`src/rtl/alu_requester_if.sv`:
```
// alu_requester_if: handshake bundle between a host, the ALU command/response path
// and the completion consumer, as seen from the requester.
//   req_*  host operation in (valid/ready, op, a, b)
//   cmd_*  10-bit command word out to the ALU path
//   rsp_*  9-bit result back from the ALU path
//   cpl_*  completion record out (operands, result, mismatch, div-by-zero)
// master: the requester side. slave: host / ALU path / consumer side.
interface alu_requester_if;
  logic       req_valid;
  logic       req_ready;
  logic [1:0] req_op;
  logic [3:0] req_a;
  logic [3:0] req_b;

  logic [9:0] cmd_data;
  logic       cmd_valid;
  logic       cmd_ready;

  logic [8:0] rsp_data;
  logic       rsp_valid;
  logic       rsp_ready;

  logic       cpl_valid;
  logic       cpl_ready;
  logic [1:0] cpl_op;
  logic [3:0] cpl_a;
  logic [3:0] cpl_b;
  logic [8:0] cpl_result;
  logic       cpl_mismatch;
  logic       cpl_dz;

  modport master (
    input  req_valid, req_op, req_a, req_b, cmd_ready, rsp_data, rsp_valid, cpl_ready,
    output req_ready, cmd_data, cmd_valid, rsp_ready, cpl_valid, cpl_op, cpl_a, cpl_b,
           cpl_result, cpl_mismatch, cpl_dz
  );

  modport slave (
    output req_valid, req_op, req_a, req_b, cmd_ready, rsp_data, rsp_valid, cpl_ready,
    input  req_ready, cmd_data, cmd_valid, rsp_ready, cpl_valid, cpl_op, cpl_a, cpl_b,
           cpl_result, cpl_mismatch, cpl_dz
  );
endinterface

```
`src/rtl/alu_requester.sv`:
```
// alu_requester: initiator end of the ALU command/response path. Packs host operations
// into {op, b, a} command words, keeps up to DEPTH in-flight operand sets in issue order,
// checks each returned result against a locally computed value and emits a completion.
// Ports:
//   clk, reset    clock (rising edge), asynchronous active-high reset
//   bus           alu_requester_if.master (req/cmd/rsp/cpl handshakes)
//   issued_cnt    commands issued, saturating
//   mismatch_cnt  result mismatches, saturating
//   orphan_err    sticky: response with nothing outstanding
//   timeout_err   sticky: response watchdog expired
module alu_requester #(
  parameter int unsigned DEPTH   = 4,
  parameter int unsigned TIMEOUT = 64
) (
  input  logic            clk,
  input  logic            reset,
  alu_requester_if.master bus,
  output logic [15:0]     issued_cnt,
  output logic [15:0]     mismatch_cnt,
  output logic            orphan_err,
  output logic            timeout_err
);

  localparam int unsigned PtrW = $clog2(DEPTH);
  localparam int unsigned WdW  = $clog2(TIMEOUT + 1);
  localparam logic [PtrW:0]  DepthVal   = (PtrW + 1)'(DEPTH);
  localparam logic [WdW-1:0] TimeoutVal = WdW'(TIMEOUT);

  typedef enum logic [0:0] {StIdle, StSend} state_e;

  state_e          state_q, state_d;
  logic [9:0]      cmd_data_q;
  logic [PtrW-1:0] wr_ptr_q, rd_ptr_q;
  logic [PtrW:0]   count_q;
  logic [WdW-1:0]  wd_q;

  // Outstanding operand storage; contents are only meaningful below count_q.
  logic [1:0] q_op [DEPTH];
  logic [3:0] q_a  [DEPTH];
  logic [3:0] q_b  [DEPTH];

  logic       cpl_valid_q, cpl_mismatch_q, cpl_dz_q;
  logic [1:0] cpl_op_q;
  logic [3:0] cpl_a_q, cpl_b_q;
  logic [8:0] cpl_result_q;

  logic       req_fire, rsp_fire, pop, orphan;
  logic [1:0] head_op;
  logic [3:0] head_a, head_b;
  logic [8:0] exp_res;
  logic       exp_dz, mismatch;

  assign bus.req_ready = ((state_q == StIdle) || bus.cmd_ready) && (count_q < DepthVal) && !reset;
  assign bus.rsp_ready = !cpl_valid_q || bus.cpl_ready;
  assign bus.cmd_valid = (state_q == StSend);
  assign bus.cmd_data  = cmd_data_q;

  assign bus.cpl_valid    = cpl_valid_q;
  assign bus.cpl_op       = cpl_op_q;
  assign bus.cpl_a        = cpl_a_q;
  assign bus.cpl_b        = cpl_b_q;
  assign bus.cpl_result   = cpl_result_q;
  assign bus.cpl_mismatch = cpl_mismatch_q;
  assign bus.cpl_dz       = cpl_dz_q;

  assign req_fire = bus.req_valid && bus.req_ready;
  assign rsp_fire = bus.rsp_valid && bus.rsp_ready;
  assign pop      = rsp_fire && (count_q != '0);
  assign orphan   = rsp_fire && (count_q == '0);

  assign head_op = q_op[rd_ptr_q];
  assign head_a  = q_a[rd_ptr_q];
  assign head_b  = q_b[rd_ptr_q];

  always_comb begin
    state_d = state_q;
    unique case (state_q)
      StIdle:  if (req_fire) state_d = StSend;
      // A same-cycle new request keeps us in StSend for back-to-back issue.
      StSend:  if (bus.cmd_ready && !req_fire) state_d = StIdle;
      default: state_d = StIdle;
    endcase
  end

  // Expected result: add/sub wrap to 4 bits, mul is 8 bits, div truncates.
  always_comb begin
    exp_res = '0;
    exp_dz  = 1'b0;
    unique case (head_op)
      2'd0: exp_res = {5'd0, head_a + head_b};
      2'd1: exp_res = {5'd0, head_a - head_b};
      2'd2: exp_res = {1'b0, {4'd0, head_a} * {4'd0, head_b}};
      2'd3: begin
        if (head_b == 4'd0) exp_dz = 1'b1;
        else                exp_res = {5'd0, head_a / head_b};
      end
      default: exp_res = '0;
    endcase
  end

  assign mismatch = (bus.rsp_data != exp_res) && !exp_dz;

  always_ff @(posedge clk) begin
    if (req_fire) begin
      q_op[wr_ptr_q] <= bus.req_op;
      q_a[wr_ptr_q]  <= bus.req_a;
      q_b[wr_ptr_q]  <= bus.req_b;
    end
  end

  always_ff @(posedge clk or posedge reset) begin
    if (reset) begin
      state_q        <= StIdle;
      cmd_data_q     <= '0;
      wr_ptr_q       <= '0;
      rd_ptr_q       <= '0;
      count_q        <= '0;
      wd_q           <= '0;
      issued_cnt     <= '0;
      mismatch_cnt   <= '0;
      orphan_err     <= 1'b0;
      timeout_err    <= 1'b0;
      cpl_valid_q    <= 1'b0;
      cpl_op_q       <= '0;
      cpl_a_q        <= '0;
      cpl_b_q        <= '0;
      cpl_result_q   <= '0;
      cpl_mismatch_q <= 1'b0;
      cpl_dz_q       <= 1'b0;
    end else begin
      state_q <= state_d;

      if (req_fire) begin
        cmd_data_q <= {bus.req_op, bus.req_b, bus.req_a};
        wr_ptr_q   <= wr_ptr_q + 1'b1;
        if (issued_cnt != 16'hFFFF) issued_cnt <= issued_cnt + 16'd1;
      end

      if (pop) rd_ptr_q <= rd_ptr_q + 1'b1;

      if (req_fire && !pop)      count_q <= count_q + 1'b1;
      else if (!req_fire && pop) count_q <= count_q - 1'b1;

      if (pop) begin
        cpl_valid_q    <= 1'b1;
        cpl_op_q       <= head_op;
        cpl_a_q        <= head_a;
        cpl_b_q        <= head_b;
        cpl_result_q   <= bus.rsp_data;
        cpl_mismatch_q <= mismatch;
        cpl_dz_q       <= exp_dz;
        if (mismatch && (mismatch_cnt != 16'hFFFF)) mismatch_cnt <= mismatch_cnt + 16'd1;
      end else if (bus.cpl_ready) begin
        cpl_valid_q <= 1'b0;
      end

      if (orphan) orphan_err <= 1'b1;

      // Watchdog holds at TIMEOUT; the flag follows one cycle later.
      if (rsp_fire || (count_q == '0)) wd_q <= '0;
      else if (wd_q != TimeoutVal)     wd_q <= wd_q + 1'b1;
      if (wd_q == TimeoutVal) timeout_err <= 1'b1;
    end
  end

endmodule
```
`src/flat_wrapper.sv`:
```
// flat-port wrapper written by rule: the top's interface ports become plain ports
module alu_requester_flat 
#(
  parameter int unsigned DEPTH   = 4,
  parameter int unsigned TIMEOUT = 64
)
  (clk, reset, issued_cnt, mismatch_cnt, orphan_err, timeout_err, bus_req_valid, bus_req_op, bus_req_a, bus_req_b, bus_cmd_ready, bus_rsp_data, bus_rsp_valid, bus_cpl_ready, bus_req_ready, bus_cmd_data, bus_cmd_valid, bus_rsp_ready, bus_cpl_valid, bus_cpl_op, bus_cpl_a, bus_cpl_b, bus_cpl_result, bus_cpl_mismatch, bus_cpl_dz);
  alu_requester_if bus_i ();
  input  logic clk;
  input  logic reset;
  output logic [15:0] issued_cnt;
  output logic [15:0] mismatch_cnt;
  output logic orphan_err;
  output logic timeout_err;
  input wire logic [$bits(bus_i.req_valid)-1:0] bus_req_valid;
  input wire logic [$bits(bus_i.req_op)-1:0] bus_req_op;
  input wire logic [$bits(bus_i.req_a)-1:0] bus_req_a;
  input wire logic [$bits(bus_i.req_b)-1:0] bus_req_b;
  input wire logic [$bits(bus_i.cmd_ready)-1:0] bus_cmd_ready;
  input wire logic [$bits(bus_i.rsp_data)-1:0] bus_rsp_data;
  input wire logic [$bits(bus_i.rsp_valid)-1:0] bus_rsp_valid;
  input wire logic [$bits(bus_i.cpl_ready)-1:0] bus_cpl_ready;
  output wire logic [$bits(bus_i.req_ready)-1:0] bus_req_ready;
  output wire logic [$bits(bus_i.cmd_data)-1:0] bus_cmd_data;
  output wire logic [$bits(bus_i.cmd_valid)-1:0] bus_cmd_valid;
  output wire logic [$bits(bus_i.rsp_ready)-1:0] bus_rsp_ready;
  output wire logic [$bits(bus_i.cpl_valid)-1:0] bus_cpl_valid;
  output wire logic [$bits(bus_i.cpl_op)-1:0] bus_cpl_op;
  output wire logic [$bits(bus_i.cpl_a)-1:0] bus_cpl_a;
  output wire logic [$bits(bus_i.cpl_b)-1:0] bus_cpl_b;
  output wire logic [$bits(bus_i.cpl_result)-1:0] bus_cpl_result;
  output wire logic [$bits(bus_i.cpl_mismatch)-1:0] bus_cpl_mismatch;
  output wire logic [$bits(bus_i.cpl_dz)-1:0] bus_cpl_dz;
  assign bus_i.req_valid = bus_req_valid;
  assign bus_i.req_op = bus_req_op;
  assign bus_i.req_a = bus_req_a;
  assign bus_i.req_b = bus_req_b;
  assign bus_i.cmd_ready = bus_cmd_ready;
  assign bus_i.rsp_data = bus_rsp_data;
  assign bus_i.rsp_valid = bus_rsp_valid;
  assign bus_i.cpl_ready = bus_cpl_ready;
  assign bus_req_ready = bus_i.req_ready;
  assign bus_cmd_data = bus_i.cmd_data;
  assign bus_cmd_valid = bus_i.cmd_valid;
  assign bus_rsp_ready = bus_i.rsp_ready;
  assign bus_cpl_valid = bus_i.cpl_valid;
  assign bus_cpl_op = bus_i.cpl_op;
  assign bus_cpl_a = bus_i.cpl_a;
  assign bus_cpl_b = bus_i.cpl_b;
  assign bus_cpl_result = bus_i.cpl_result;
  assign bus_cpl_mismatch = bus_i.cpl_mismatch;
  assign bus_cpl_dz = bus_i.cpl_dz;
  alu_requester #(.DEPTH(DEPTH), .TIMEOUT(TIMEOUT)) u_core (.clk(clk), .reset(reset), .bus(bus_i), .issued_cnt(issued_cnt), .mismatch_cnt(mismatch_cnt), .orphan_err(orphan_err), .timeout_err(timeout_err));
endmodule
```
`config.mk`:
```
export PLATFORM = asap7
export DESIGN_NAME = alu_requester_flat
export DESIGN_NICKNAME = d
export VERILOG_FILES = /design/src/rtl/alu_requester_if.sv /design/src/rtl/alu_requester.sv /design/src/flat_wrapper.sv
export SDC_FILE = /design/constraint.sdc
export NUM_CORES = 1
export LEC_CHECK = 0
export ABC_AREA = 1
export BUFFER_PORTS_ARGS = -buffer_cell BUFx2_ASAP7_75t_R
export CAP_MARGIN = 20
export CORE_UTILIZATION = 64
export CORNER = TC
export DETAILED_ROUTE_END_ITERATION = 12
export GPL_TIMING_DRIVEN = 0
export HOLD_SLACK_MARGIN = 2.0
export PLACE_DENSITY = 0.9
export SYNTH_ARGS = -nofsm -noshare
export SYNTH_HDL_FRONTEND = slang
export SYNTH_SLANG_ARGS = --single-unit
```
`constraint.sdc`:
```
# times in ps, capacitances in fF
create_clock -name clk -period 1115 [get_ports clk]
set_input_delay 55.75 -clock clk [delete_from_list [all_inputs] [get_ports clk]]
set_output_delay 55.75 -clock clk [all_outputs]
set_load 2 [all_outputs]
```
**Yosys cells after proc, flatten, opt, wreduce, memory -nomap -nowiden**

Memory sizes are Yosys's and may differ from the RTL's.
Cells that the tools add are included.

- Input port bits: 25
- Memories kept: 3
- Bits in latches: 0
- Flip-flop bits (word level): 81
- Logic and storage cells: 83
- Bits in read-only memories: 0
- Bits in writable memories: 40
- Output and inout port bits: 69

Memories:

| memory | words | width | rd ports | clocked after memory_dff | write ports | RTL line | source |
|---|---|---|---|---|---|---|---|
| u_core.q_a | 4 | 4 | 1 | 0 | 1 | alu_requester.sv:39 | `logic [3:0] q_a [DEPTH];` |
| u_core.q_b | 4 | 4 | 1 | 0 | 1 | alu_requester.sv:40 | `logic [3:0] q_b [DEPTH];` |
| u_core.q_op | 4 | 2 | 1 | 0 | 1 | alu_requester.sv:38 | `logic [1:0] q_op [DEPTH];` |

- Bitwise gates (word level): 1
- $mul: 1
- Shifts and indexed selects: 0
- Reductions and logical operators: 28
- Order comparisons: 1
- Add/sub/neg operators: 9
- Equality and inequality tests: 8
- Div/mod/pow operators: 1
- Mux-type cells: 14

Operators with widths:

| cell | count |
|---|---|
| one-hot mux 9 bit (4 select lines) | 1 |
| adder 16 x 1 -> 16 bit (second input constant) | 2 |
| inequality test 16 bit (second input constant) | 2 |
| 2-to-1 mux 7 bit | 2 |
| logical AND 1 bit | 11 |
| inequality test 9 bit | 1 |
| multiplier 4 x 4 -> 8 bit | 1 |
| adder 7 x 1 -> 7 bit (second input constant) | 1 |
| equality test 7 bit (second input constant) | 1 |
| 2-to-1 mux 1 bit | 7 |
| inequality test 7 bit (second input constant) | 1 |
| 2-to-1 mux 3 bit | 2 |
| nonzero test 2 bit | 3 |
| logical NOT 1 bit | 5 |
| adder 2 x 1 -> 2 bit (second input constant) | 2 |
| adder 4 bit | 1 |
| divider 4 x 4 -> 4 bit | 1 |
| equality test 2 bit (second input constant) | 2 |
| logical NOT 4 bit | 1 |
| 2-to-1 mux 4 bit | 1 |
| AND reduction 2 bit | 2 |
| subtractor 4 bit | 1 |
| adder 3 x 1 -> 3 bit (second input constant) | 1 |
| logical NOT 3 bit | 1 |
| other kinds (8) | 10 |

**Logic depth before layout (Yosys ltp)**

Gate-level depths: netlist of run 1.

- Word-level depth: 9
- Mapped depth: 30
- Depth with buffers taken out: 26

**Worst setup path after synthesis of run 1**

Ideal clock, no wire load.

- Path kind: reg-to-reg
- Start point: register u_core.rd_ptr_q[0]
- End point: register u_core.mismatch_cnt[10]
- Stages on the path, launching flop included: 28
- Library setup time: 21.5 ps
- Data required time: 1,093.5 ps
- Path slack: 371.0 ps
- Arrival time: 722.5 ps
- Buffers on the path: 2
- Period minus slack after synthesis: 744.0 ps
- Cells stage by stage: DFFASRHQNx1 INVx2 BUFx4f OAI21x1 NOR2x1 NOR2x2 AND2x2 XOR2x2 XOR2x2 FAx1 XOR2x2 NOR2x2 AOI21x1 FAx1 INVx1 FAx1 NAND2x1 AO21x1 OR3x1 AOI21x1 NAND2x1 NOR2x1 NAND3x1 NOR2x1 AOI21x1 BUFx3 AND2x2 NOR2x1

- Cells in the longest elaborated chain, start to end: 8
- Elaborated cells on any way between the ends: 21
- Classes of those cells: add/sub: 2; mul: 1; div: 1; eq/ne: 4; mux: 4; reduce/logical: 6; memory: 3

Ends and longest elaborated chain:

| what | RTL line | source |
|---|---|---|
| start: declaration | alu_requester.sv:33 | `logic [PtrW-1:0] wr_ptr_q, rd_ptr_q;` |
| start signal: assignment | alu_requester.sv:139 | `if (pop) rd_ptr_q <= rd_ptr_q + 1'b1;` |
| memory read (4 x 4 bit), on equally long branches | - |  |
| divider 4 x 4 -> 4 bit / logical NOT 4 bit (equally long branches) | alu_requester.sv:95, alu_requester.sv:94 |  |
| 2-to-1 mux 4 bit / 2-to-1 mux 1 bit (equally long branches) | alu_requester.sv:94 | `if (head_b == 4'd0) exp_dz = 1'b1;` |
| one-hot mux 9 bit (4 select lines) / 2-to-1 mux 1 bit (equally long branches) | alu_requester.sv:89 | `unique case (head_op)` |
| inequality test 9 bit / logical NOT 1 bit (equally long branches) | alu_requester.sv:101 | `assign mismatch = (bus.rsp_data != exp_res) && !exp_dz;` |
| logical AND 1 bit (*) | alu_requester.sv:101 |  |
| logical AND 1 bit (*) | alu_requester.sv:152 | `if (mismatch && (mismatch_cnt != 16'hFFFF)) mismatch_cnt <= mismatch_cnt + 16'd1;` |
| AND reduction 2 bit (no source line) (*) | - |  |
| end signal: assignment | alu_requester.sv:152 |  |
| end: declaration | alu_requester.sv:19 | `output logic [15:0] mismatch_cnt,` |

Every way passes the cells marked *; elsewhere a longest branch is shown, timed or not. The select of a mux whose other input is x is not followed.
A chain may end at the register's enable or synchronous reset.

**Worst setup path after layout of run 1**

Ends and elaborated chain as after synthesis.

==> impl_metrics.tcl, run 1 <==
set metrics [dict create \
    status "complete, no violations" \
    final_area_um2 126 \
    grt_pass1_vias 6881 \
    dp_slack_ps 318 \
    drtIter0Drc 146 \
    synth_seq_cells 121 \
    path_buf_inv 4 \
    clockBufferDepth 2 \
    clock_latency_ps 84 \
    worst_slew_pin_slew_ps 125 \
    synth_area_leaders "DFFASRHQNx1, DFFHQNx1, NOR2x1" \
    nNetsFinal 1042 \
    grt_max_degree 30 \
    grt_pass1_wl_um 3080 \
    num_vias 7188 \
    worst_path_max_delay_cell "DFFASRHQNx1" \
    routed_wl_um 1870 \
    cp-startpoint "u_core.rd_ptr_q[0]$_DFFE_PP0P_" \
    startpoint_type "flop" \
    crit_path_max_incr_delay_ps 70 \
    crit_arrival_ps 864 \
    final_core_util 0.777 \
    antenna_left 0 \
    dr.pass1.iters 4 \
    min-delay-path-class "primary input to flop" \
    setup_violations 0 \
    cts_buffers 17 \
    synth-warning-count 1 \
    fin_crit_sh 0.719 \
    drive_gt1_frac 0.275 \
    maxCapViolations 0 \
    cts_tree "built" \
    grt-ovfl-total 0 \
    drt-vias-per-instance 6.44 \
    cts.clk_slew.worst_paths_ps 14 \
    port-buffer-count 93 \
    finalWorstSetupSlack_ps 313 \
    fin_skew_ps 5.36 \
    initial_core_util 0.649 \
    die_h_um 14.8 \
    yosysTopAreaCell "DFFASRHQNx1" \
    reg2reg_slack_ps 313 \
    end_kind "flop" \
    wl_per_cell_um 1.67 \
    cts_sinks 121 \
    crit_required_ps 1178 \
    syn_area_per_cell_um2 0.131 \
    grt.total_usage 0.110 \
    ys.flop_type "DFFASRHQNx1" \
    synth_top_area_frac 0.292 \
    hp-start "bus_rsp_data[8]" \
    crit_fanout 10 \
    die_x_um 14.8 \
    synthArstFlopShare 0.669 \
    place_congestion 0.545 \
    num_rows 47 \
    cp_top_family "simple AND/OR/NAND/NOR gates" \
    syn_area_um2 105 \
    final.setup.tns_ps 0 \
    core_region_area_um2 162 \
    crit_type "flop to flop" \
    finalHoldViolations 0 \
    synthCells 804 \
    placed_cell_area_um2 119 \
    r2r-start "u_core.rd_ptr_q[0]$_DFFE_PP0P_" \
    hpwl_um 1400 \
    ys_seq_area_frac 0.404 \
    die_area_um2 219 \
    path_common_cell "NOR2x1" \
    antennaDiodeCount 0 \
    drc 0 \
    area_delta_synth_final_pct 19.7 \
    cts_max_level 4 \
    synthDistinctLibCells 38 \
    max_freq_mhz 1250 \
    slew_headroom 0.609 \
    cts-root-buf "BUFx4" \
    io_pins 94 \
    maxSlewViolCount 0 \
    rsz0062_at_grt "no" \
    min_period_ps 802 \
]
[kinds of logic after synthesis]
kind of cell,share of synthesized area
other cells,0.000417
buf+inv,0.0857
xor+xnor,0.0626
compound gates,0.182
fa+ha+maj,0.0149
simple gates,0.251
flops,0.404
[cell usage after synthesis, types with 3 or more instances]
cell type,n
XOR2x2,37
DFFASRHQNx1,81
AND3x1,45
OAI22x1,3
NOR2x1,126
FAx1,7
AOI22x1,3
INVx1,121
DFFHQNx1,40
BUFx2,18
INVx2,9
OR3x1,3
NOR2x2,6
NAND3x1,9
AOI21x1,30
BUFx3,5
OA21x2,10
OAI21x1,43
AO32x1,3
NAND2x1,54
XNOR2x2,4
BUFx6f,3
AND2x2,36
AO21x1,88
[placed cells by master (no fill, tap or decap), types with 40 or more instances in the layout]
cell type,synthesis,layout
OAI21x1,43,43
DFFHQNx1,40,40
DFFASRHQNx1,81,81
AO21x1,88,88
TIEHIx1,1,81
NAND2x1,54,54
INVx1,121,120
AND3x1,45,45
NOR2x1,126,126
BUFx2,18,125
[area by class of cell]
class                           count  area, µm²
Multi-Input combinational cell    520       53.6
Buffer                             30       2.95
Inverter                          132       6.07
Tap cell                           94       2.74
Tie cell                           81       3.54
Timing Repair Buffer              107       8.30
Sequential cell                   121       42.4
Clock inverter                      5      0.452
Fill cell                         788       36.0
Clock buffer                       27       5.70
[repair_timing]
item                      4_1_cts  5_1_grt
gates resized for setup         0        0
setup buffers                   0        0
hold endpoints to repair       55        0
hold buffers                   12        0
[worst register-to-register path, stage delays in order, from the launching register on]
cell and delay (ps):
DFFASRHQNx1 70, INVx2 23, BUFx4f 34, OAI21x1 17, NOR2x1 23, NOR2x2 29, AND2x2 32, XOR2x2 29
XOR2x2 38, FAx1 61, XOR2x2 51, NOR2x2 17, AOI21x1 20, FAx1 20, INVx1 18, FAx1 64
NAND2x1 19, AO21x1 26, OR3x1 36, AOI21x1 18, NAND2x1 13, NOR2x1 14, NAND3x1 11, NOR2x1 16
AOI21x1 17, BUFx3 31, AND2x2 26, NOR2x1 11
[final timing paths]
path,end,cells after the start
worst max-delay path,u_core.mismatch_cnt[10]$_DFFE_PP0P_,27
worst min-delay path,u_core.bus.cpl_result[8]$_DFFE_PP0P_,3
worst max register to register,u_core.mismatch_cnt[10]$_DFFE_PP0P_,27
worst min register to register,u_core.timeout_err$_DFFE_PP0P_,1
max in group asynchronous,u_core.bus.cpl_a[3]$_DFFE_PP0P_,5
min in group asynchronous,u_core.bus.cmd_data[5]$_DFFE_PP0P_,3
[through the flow]
stage | hold slack (ps) | cells
finish | 9.71 | 1117
global route | 5.27 | 1117
CTS | 8.68 | 1117
detailed placement | 56.5 | 1073
global placement | 55.9 | 1071
floorplan | 53.8 | 884
[state kept, by name (all words and copies together) (netlist names), 3 cells and up]
signal / count
u_core.q_op: 8
u_core.issued_cnt: 16
u_core.bus.cpl_b: 4
u_core.mismatch_cnt: 16
u_core.q_a: 16
u_core.wd_q: 7
u_core.bus.cpl_result: 9
u_core.bus.cpl_a: 4
u_core.count_q: 3
u_core.q_b: 16
u_core.bus.cmd_data: 10
[per-layer routing]
metal | wire [µm] | vias up | share of wire | GRT usage
M6 | 0 | 0 | 0 | 0
M5 | 46 | 0 | 0.025 | 0.0264
M4 | 203 | 60 | 0.11 | 0.0371
M7 | 0 | - | 0 | 0
M1 | - | 2845 | - | -
M3 | 960 | 393 | 0.51 | 0.233
M2 | 659 | 3890 | 0.35 | 0.239
Power of run 1 is left out: the tool's default activity adds up to more than one toggle a clock period on the data nets, which glitch-free logic cannot reach.
==> run 2, diff against run 1 <==
--- a/config.mk
+++ b/config.mk
@@ -8,12 +8,12 @@
 export ABC_AREA = 1
 export BUFFER_PORTS_ARGS = -buffer_cell BUFx2_ASAP7_75t_R
 export CAP_MARGIN = 20
-export CORE_UTILIZATION = 64
+export CORE_UTILIZATION = 59
 export CORNER = TC
 export DETAILED_ROUTE_END_ITERATION = 12
 export GPL_TIMING_DRIVEN = 0
 export HOLD_SLACK_MARGIN = 2.0
-export PLACE_DENSITY = 0.9
+export PLACE_DENSITY = 0.84
 export SYNTH_ARGS = -nofsm -noshare
 export SYNTH_HDL_FRONTEND = slang
 export SYNTH_SLANG_ARGS = --single-unit
==> constraint.sdc (replaced) <==
# times in ps, capacitances in fF
create_clock -name clk -period 815 [get_ports clk]
set_input_delay 40.75 -clock clk [delete_from_list [all_inputs] [get_ports clk]]
set_output_delay 40.75 -clock clk [all_outputs]
set_load 2 [all_outputs]
==> run 2 against run 1 <==
Compared with the run above:
- critical path depth is 2 higher
- worst setup slack worse by 280 ps
- first-iteration DRC count shrank 2.7%
- design area increased by 1.6%
- clock skew increased by 0.39 ps
- critical endpoint unchanged
- die area rose by 7.3%
- flip-flop and latch count is the same
- routed wire length rose by 3.6%
==> impl_metrics.tcl, run 2 (same netlist as run 1, synthesis figures left out) <==
set metrics [dict create \
    crit_path_max_incr_delay_ps 60 \
    routed_wl_um 1940 \
    fin_cells 1151 \
    r2r_cells 29 \
    clock_latency_ps 84 \
    fin_skew_ps 5.75 \
    placed_cell_area_um2 119 \
    io_pins 94 \
    final-seq-area_um2 42.4 \
    cts_buffers 17 \
    area_delta_synth_final_pct 21.7 \
    die_x_um 15.3 \
    place_congestion 0.545 \
    die_h_um 15.3 \
    fin_crit_sh 0.960 \
    port-buffer-count 93 \
    drtIter0Drc 142 \
    final_area_um2 128 \
    nNetsFinal 1072 \
    cts.clk_slew.worst_paths_ps 14 \
    drive_gt1_frac 0.295 \
    setup_violations 0 \
    cts-root-buf "BUFx4" \
    startpoint_type "flop" \
    grt.total_usage 0.104 \
    num_vias 7323 \
    drc 0 \
    maxSlewViolCount 0 \
    max_freq_mhz 1280 \
    crit_required_ps 877 \
    grt_pass1_wl_um 3140 \
    clockBufferDepth 2 \
    antenna_left 0 \
    hpwl_um 1410 \
    antennaDiodeCount 0 \
    initial_core_util 0.597 \
    cts_max_level 4 \
    nFillCells 900 \
    most-common-layout-cells "BUFx2, NOR2x1, INVx1" \
    worst_path_max_delay_cell "DFFASRHQNx1" \
    path_common_cell "NOR2x1" \
    placed_cells 1076 \
    core_region_area_um2 176 \
    hold_depth 3 \
    min-delay-path-class "primary input to flop" \
    dr.pass1.iters 3 \
    status "complete, no violations" \
    drt-vias-per-instance 6.36 \
    final_common_cell "BUFx2" \
    slew_headroom 0.624 \
    cts_sinks 121 \
    crit_type "flop to flop" \
    grt-ovfl-total 0 \
    num_rows 49 \
    min_period_ps 783 \
    cts_tree "built" \
    crit_fanout 10 \
    maxCapViolations 0 \
    die_area_um2 235 \
    grt_pass1_vias 6814 \
    crit_arrival_ps 845 \
    finalHoldViolations 0 \
    end_kind "flop" \
    grt_max_degree 44 \
    worst_slew_pin_slew_ps 120 \
    wl_per_cell_um 1.68 \
    multi_input_area_um2 53.6 \
]
run 2: cell types whose count changed in the layout (fill, tap and decap cells not counted):
cell	previous run	this run
INVx6	1	0
BUFx8	2	1
BUFx10	18	19
INVx2	10	9
BUFx16f	2	0
INVx3	2	3
INVx4	2	4
BUFx6f	3	5
BUFx2	125	149
BUFx3	5	10
run 2: metrics by stage:
step	hold WS (ps)	setup WS (ps)	TNS, ps	utilization
6_report	5.86	32.2	0	0.727
5_1_grt	2.07	-2.79	-9.94	0.727
4_1_cts	2.28	16.9	0	0.722
3_5_place_dp	57.3	17.8	0	0.675
3_3_place_gp	55.2	26.5	0	0.672
2_1_floorplan	49.0	71.0	0	-
run 2: worst paths after layout:
kind / startpoint / end / slack, ps
max: u_core.rd_ptr_q[1]$_DFFE_PP0P_ / u_core.mismatch_cnt[10]$_DFFE_PP0P_ / 32
min: bus_req_b[3] / u_core.q_b[2][3]$_DFFE_PP_ / 6
max reg2reg: u_core.rd_ptr_q[1]$_DFFE_PP0P_ / u_core.mismatch_cnt[10]$_DFFE_PP0P_ / 32
min reg2reg: u_core.timeout_err$_DFFE_PP0P_ / u_core.timeout_err$_DFFE_PP0P_ / 57
max in group asynchronous: reset / u_core.bus.cpl_b[3]$_DFFE_PP0P_ / 687
min in group asynchronous: reset / u_core.bus.cmd_data[5]$_DFFE_PP0P_ / 19
run 2: critical path: cells and delay by family (launching register included):
kind,cells,cell delay (ps)
simple gates,13,241
buf+inv,6,146
fa+ha+maj,3,124
xor+xnor,3,104
compound gates,4,80
flops,1,60
run 2: routing by layer:
metal  part of all wire  track usage  routed length, µm  vias to the layer above
M1                    -            -                  -                     2905
M2                 0.36        0.235                702                     3987
M3                 0.51        0.215                992                      363
M4                0.099       0.0300                191                       66
M5                0.026       0.0301                 50                        2
M6                    0            0                  0                        0
M7                    0            0                  0                        -
run 2: cell type report:
cell class | instances | share of cell area
Clock inverter | 6 | 0.00399
Tie cell | 81 | 0.0277
Timing Repair Buffer | 137 | 0.0822
Multi-Input combinational cell | 520 | 0.419
Tap cell | 98 | 0.0224
Clock buffer | 26 | 0.0418
Sequential cell | 121 | 0.332
Buffer | 30 | 0.0233
Inverter | 132 | 0.0476
run 2: timing repair:
item / CTS / global route
endpoints found under the setup margin: 0 / 15
resized for setup: 0 / 1
hold endpoints to repair: 99 / 10
setup buffers: 0 / 6
hold buffers: 33 / 4
Power of run 2 is left out for the same reason.
==> run 3, diff against run 2 <==
--- a/config.mk
+++ b/config.mk
@@ -8,12 +8,12 @@
 export ABC_AREA = 1
 export BUFFER_PORTS_ARGS = -buffer_cell BUFx2_ASAP7_75t_R
 export CAP_MARGIN = 20
-export CORE_UTILIZATION = 59
+export CORE_UTILIZATION = 64
 export CORNER = TC
 export DETAILED_ROUTE_END_ITERATION = 12
 export GPL_TIMING_DRIVEN = 0
 export HOLD_SLACK_MARGIN = 2.0
-export PLACE_DENSITY = 0.84
+export PLACE_DENSITY = 0.9
 export SYNTH_ARGS = -nofsm -noshare
 export SYNTH_HDL_FRONTEND = slang
 export SYNTH_SLANG_ARGS = --single-unit
==> constraint.sdc (replaced) <==
# times in ps, capacitances in fF
create_clock -name clk -period 980 [get_ports clk]
set_input_delay 49 -clock clk [delete_from_list [all_inputs] [get_ports clk]]
set_output_delay 49 -clock clk [all_outputs]
set_load 2 [all_outputs]
==> run 3 against run 2 <==
Compared with the run above:
- fmax shrank 2.5%
- routed wire length down 1.8%
- flip-flop and latch count unchanged
- via count decreased by 0.49%
- register-to-register slack better by 150 ps
- first-iteration DRC count rose by 9.2%
- final cell count decreased by 2.3%
- critical path type unchanged
- worst setup slack improved by 150 ps
==> impl_metrics.tcl, run 3 (same netlist as run 1, synthesis figures left out) <==
set metrics [dict create \
    grt_pass1_vias 6885 \
    rsz0062_at_grt "no" \
    fin_skew_ps 5.33 \
    clock_latency_ps 84 \
    cts-root-buf "BUFx4" \
    finalWorstSetupSlack_ps 177 \
    crit_type "flop to flop" \
    wl_per_cell_um 1.69 \
    wl_m2_um 669 \
    wl_m3_um 987 \
    initial_core_util 0.649 \
    worst_path_max_delay_cell "DFFASRHQNx1" \
    final_common_cell "BUFx2" \
    startpoint_type "flop" \
    antenna_left 0 \
    drtIter0Drc 155 \
    grt-ovfl-total 0 \
    die_area_um2 219 \
    die_h_um 14.8 \
    most-common-layout-cells "BUFx2, NOR2x1, INVx1" \
    drive_gt1_frac 0.280 \
    path_common_cell "NOR2x1" \
    grt.total_usage 0.110 \
    cts_tree "built" \
    fin_crit_sh 0.819 \
    place_congestion 0.545 \
    dp_slack_ps 183 \
    max_freq_mhz 1250 \
    clockBufferDepth 2 \
    final.setup.tns_ps 0 \
    nNetsFinal 1050 \
    r2r-start "u_core.rd_ptr_q[0]$_DFFE_PP0P_" \
    crit_fanout 10 \
    dr.pass1.iters 4 \
    port-buffer-count 93 \
    cts_max_level 4 \
    drc 0 \
    cts_buffers 17 \
    core_region_area_um2 162 \
    hpwl_um 1400 \
    cp-startpoint "u_core.rd_ptr_q[0]$_DFFE_PP0P_" \
    maxCapViolations 0 \
    hold_buffers 13 \
    finalHoldViolations 0 \
    num_rows 47 \
    io_pins 94 \
    setup_violations 0 \
    status "complete, no violations" \
    min-delay-path-class "primary input to flop" \
    crit_path_max_incr_delay_ps 70 \
    hp-start "bus_rsp_data[7]" \
    maxSlewViolCount 0 \
    cp_top_family "simple AND/OR/NAND/NOR gates" \
    slew_headroom 0.609 \
    num_vias 7287 \
    drt-vias-per-instance 6.48 \
    die_x_um 14.8 \
    antennaDiodeCount 0 \
    cts_setup_buffers 0 \
    cts_sinks 121 \
    crit_arrival_ps 865 \
    worst_slew_pin_slew_ps 125 \
    grt_max_degree 30 \
    routed.top_layer "M5" \
    wl_m4_um 200 \
    end_kind "flop" \
    cts_resized 0 \
    cts.clk_slew.worst_paths_ps 14 \
    final_core_util 0.781 \
    path_buf_inv 4 \
    area_delta_synth_final_pct 20.3 \
    crit_required_ps 1043 \
    routed_wl_um 1900 \
    min_period_ps 803 \
    grt_pass1_wl_um 3080 \
]
==> run 3: routing by layer <==
layer	up-vias	global-route usage
M5	0	0.0264
M1	2861	-
M3	415	0.233
M6	0	0
M2	3950	0.239
M7	-	0
M4	61	0.0373
==> run 3: path summary, 6_finish.rpt <==
check | to | slack, ps | depth (start not counted)
max in group asynchronous | u_core.bus.cpl_a[3]$_DFFE_PP0P_ | 843 | 5
min in group asynchronous | u_core.bus.cmd_data[5]$_DFFE_PP0P_ | 11 | 3
hold / removal | u_core.bus.cpl_result[7]$_DFFE_PP0P_ | 5 | 3
hold reg to reg | u_core.timeout_err$_DFFE_PP0P_ | 57 | 1
setup reg to reg | u_core.mismatch_cnt[10]$_DFFE_PP0P_ | 177 | 27
setup / recovery | u_core.mismatch_cnt[10]$_DFFE_PP0P_ | 177 | 27
==> run 3: tightest hold or removal path, stage by stage <==
cell,delay (ps)
BUFx2,18
AND3x1,17
AO21x1,18
==> run 3: per-stage QoR <==
stage / std cells / area (µm²) / hold slack [ps]
finish: 1125 / 126 / 5.28
global route: 1125 / 126 / 2.02
CTS: 1118 / 126 / 2.25
detailed placement: 1073 / 119 / 56.5
global placement: 1071 / 118 / 55.9
floorplan: 884 / 108 / 53.8
==> run 3: final cells by class <==
type,instances,area [µm²]
plain buffers,30,2.95
clock buffers,27,5.70
clock inverters,5,0.452
fillers,771,35.4
inverters,132,6.07
multi-input cells,520,53.6
flip-flops and latches,121,42.4
well taps,94,2.74
tie cells,81,3.54
repair buffers,115,8.88
Power of run 3 is left out for the same reason.
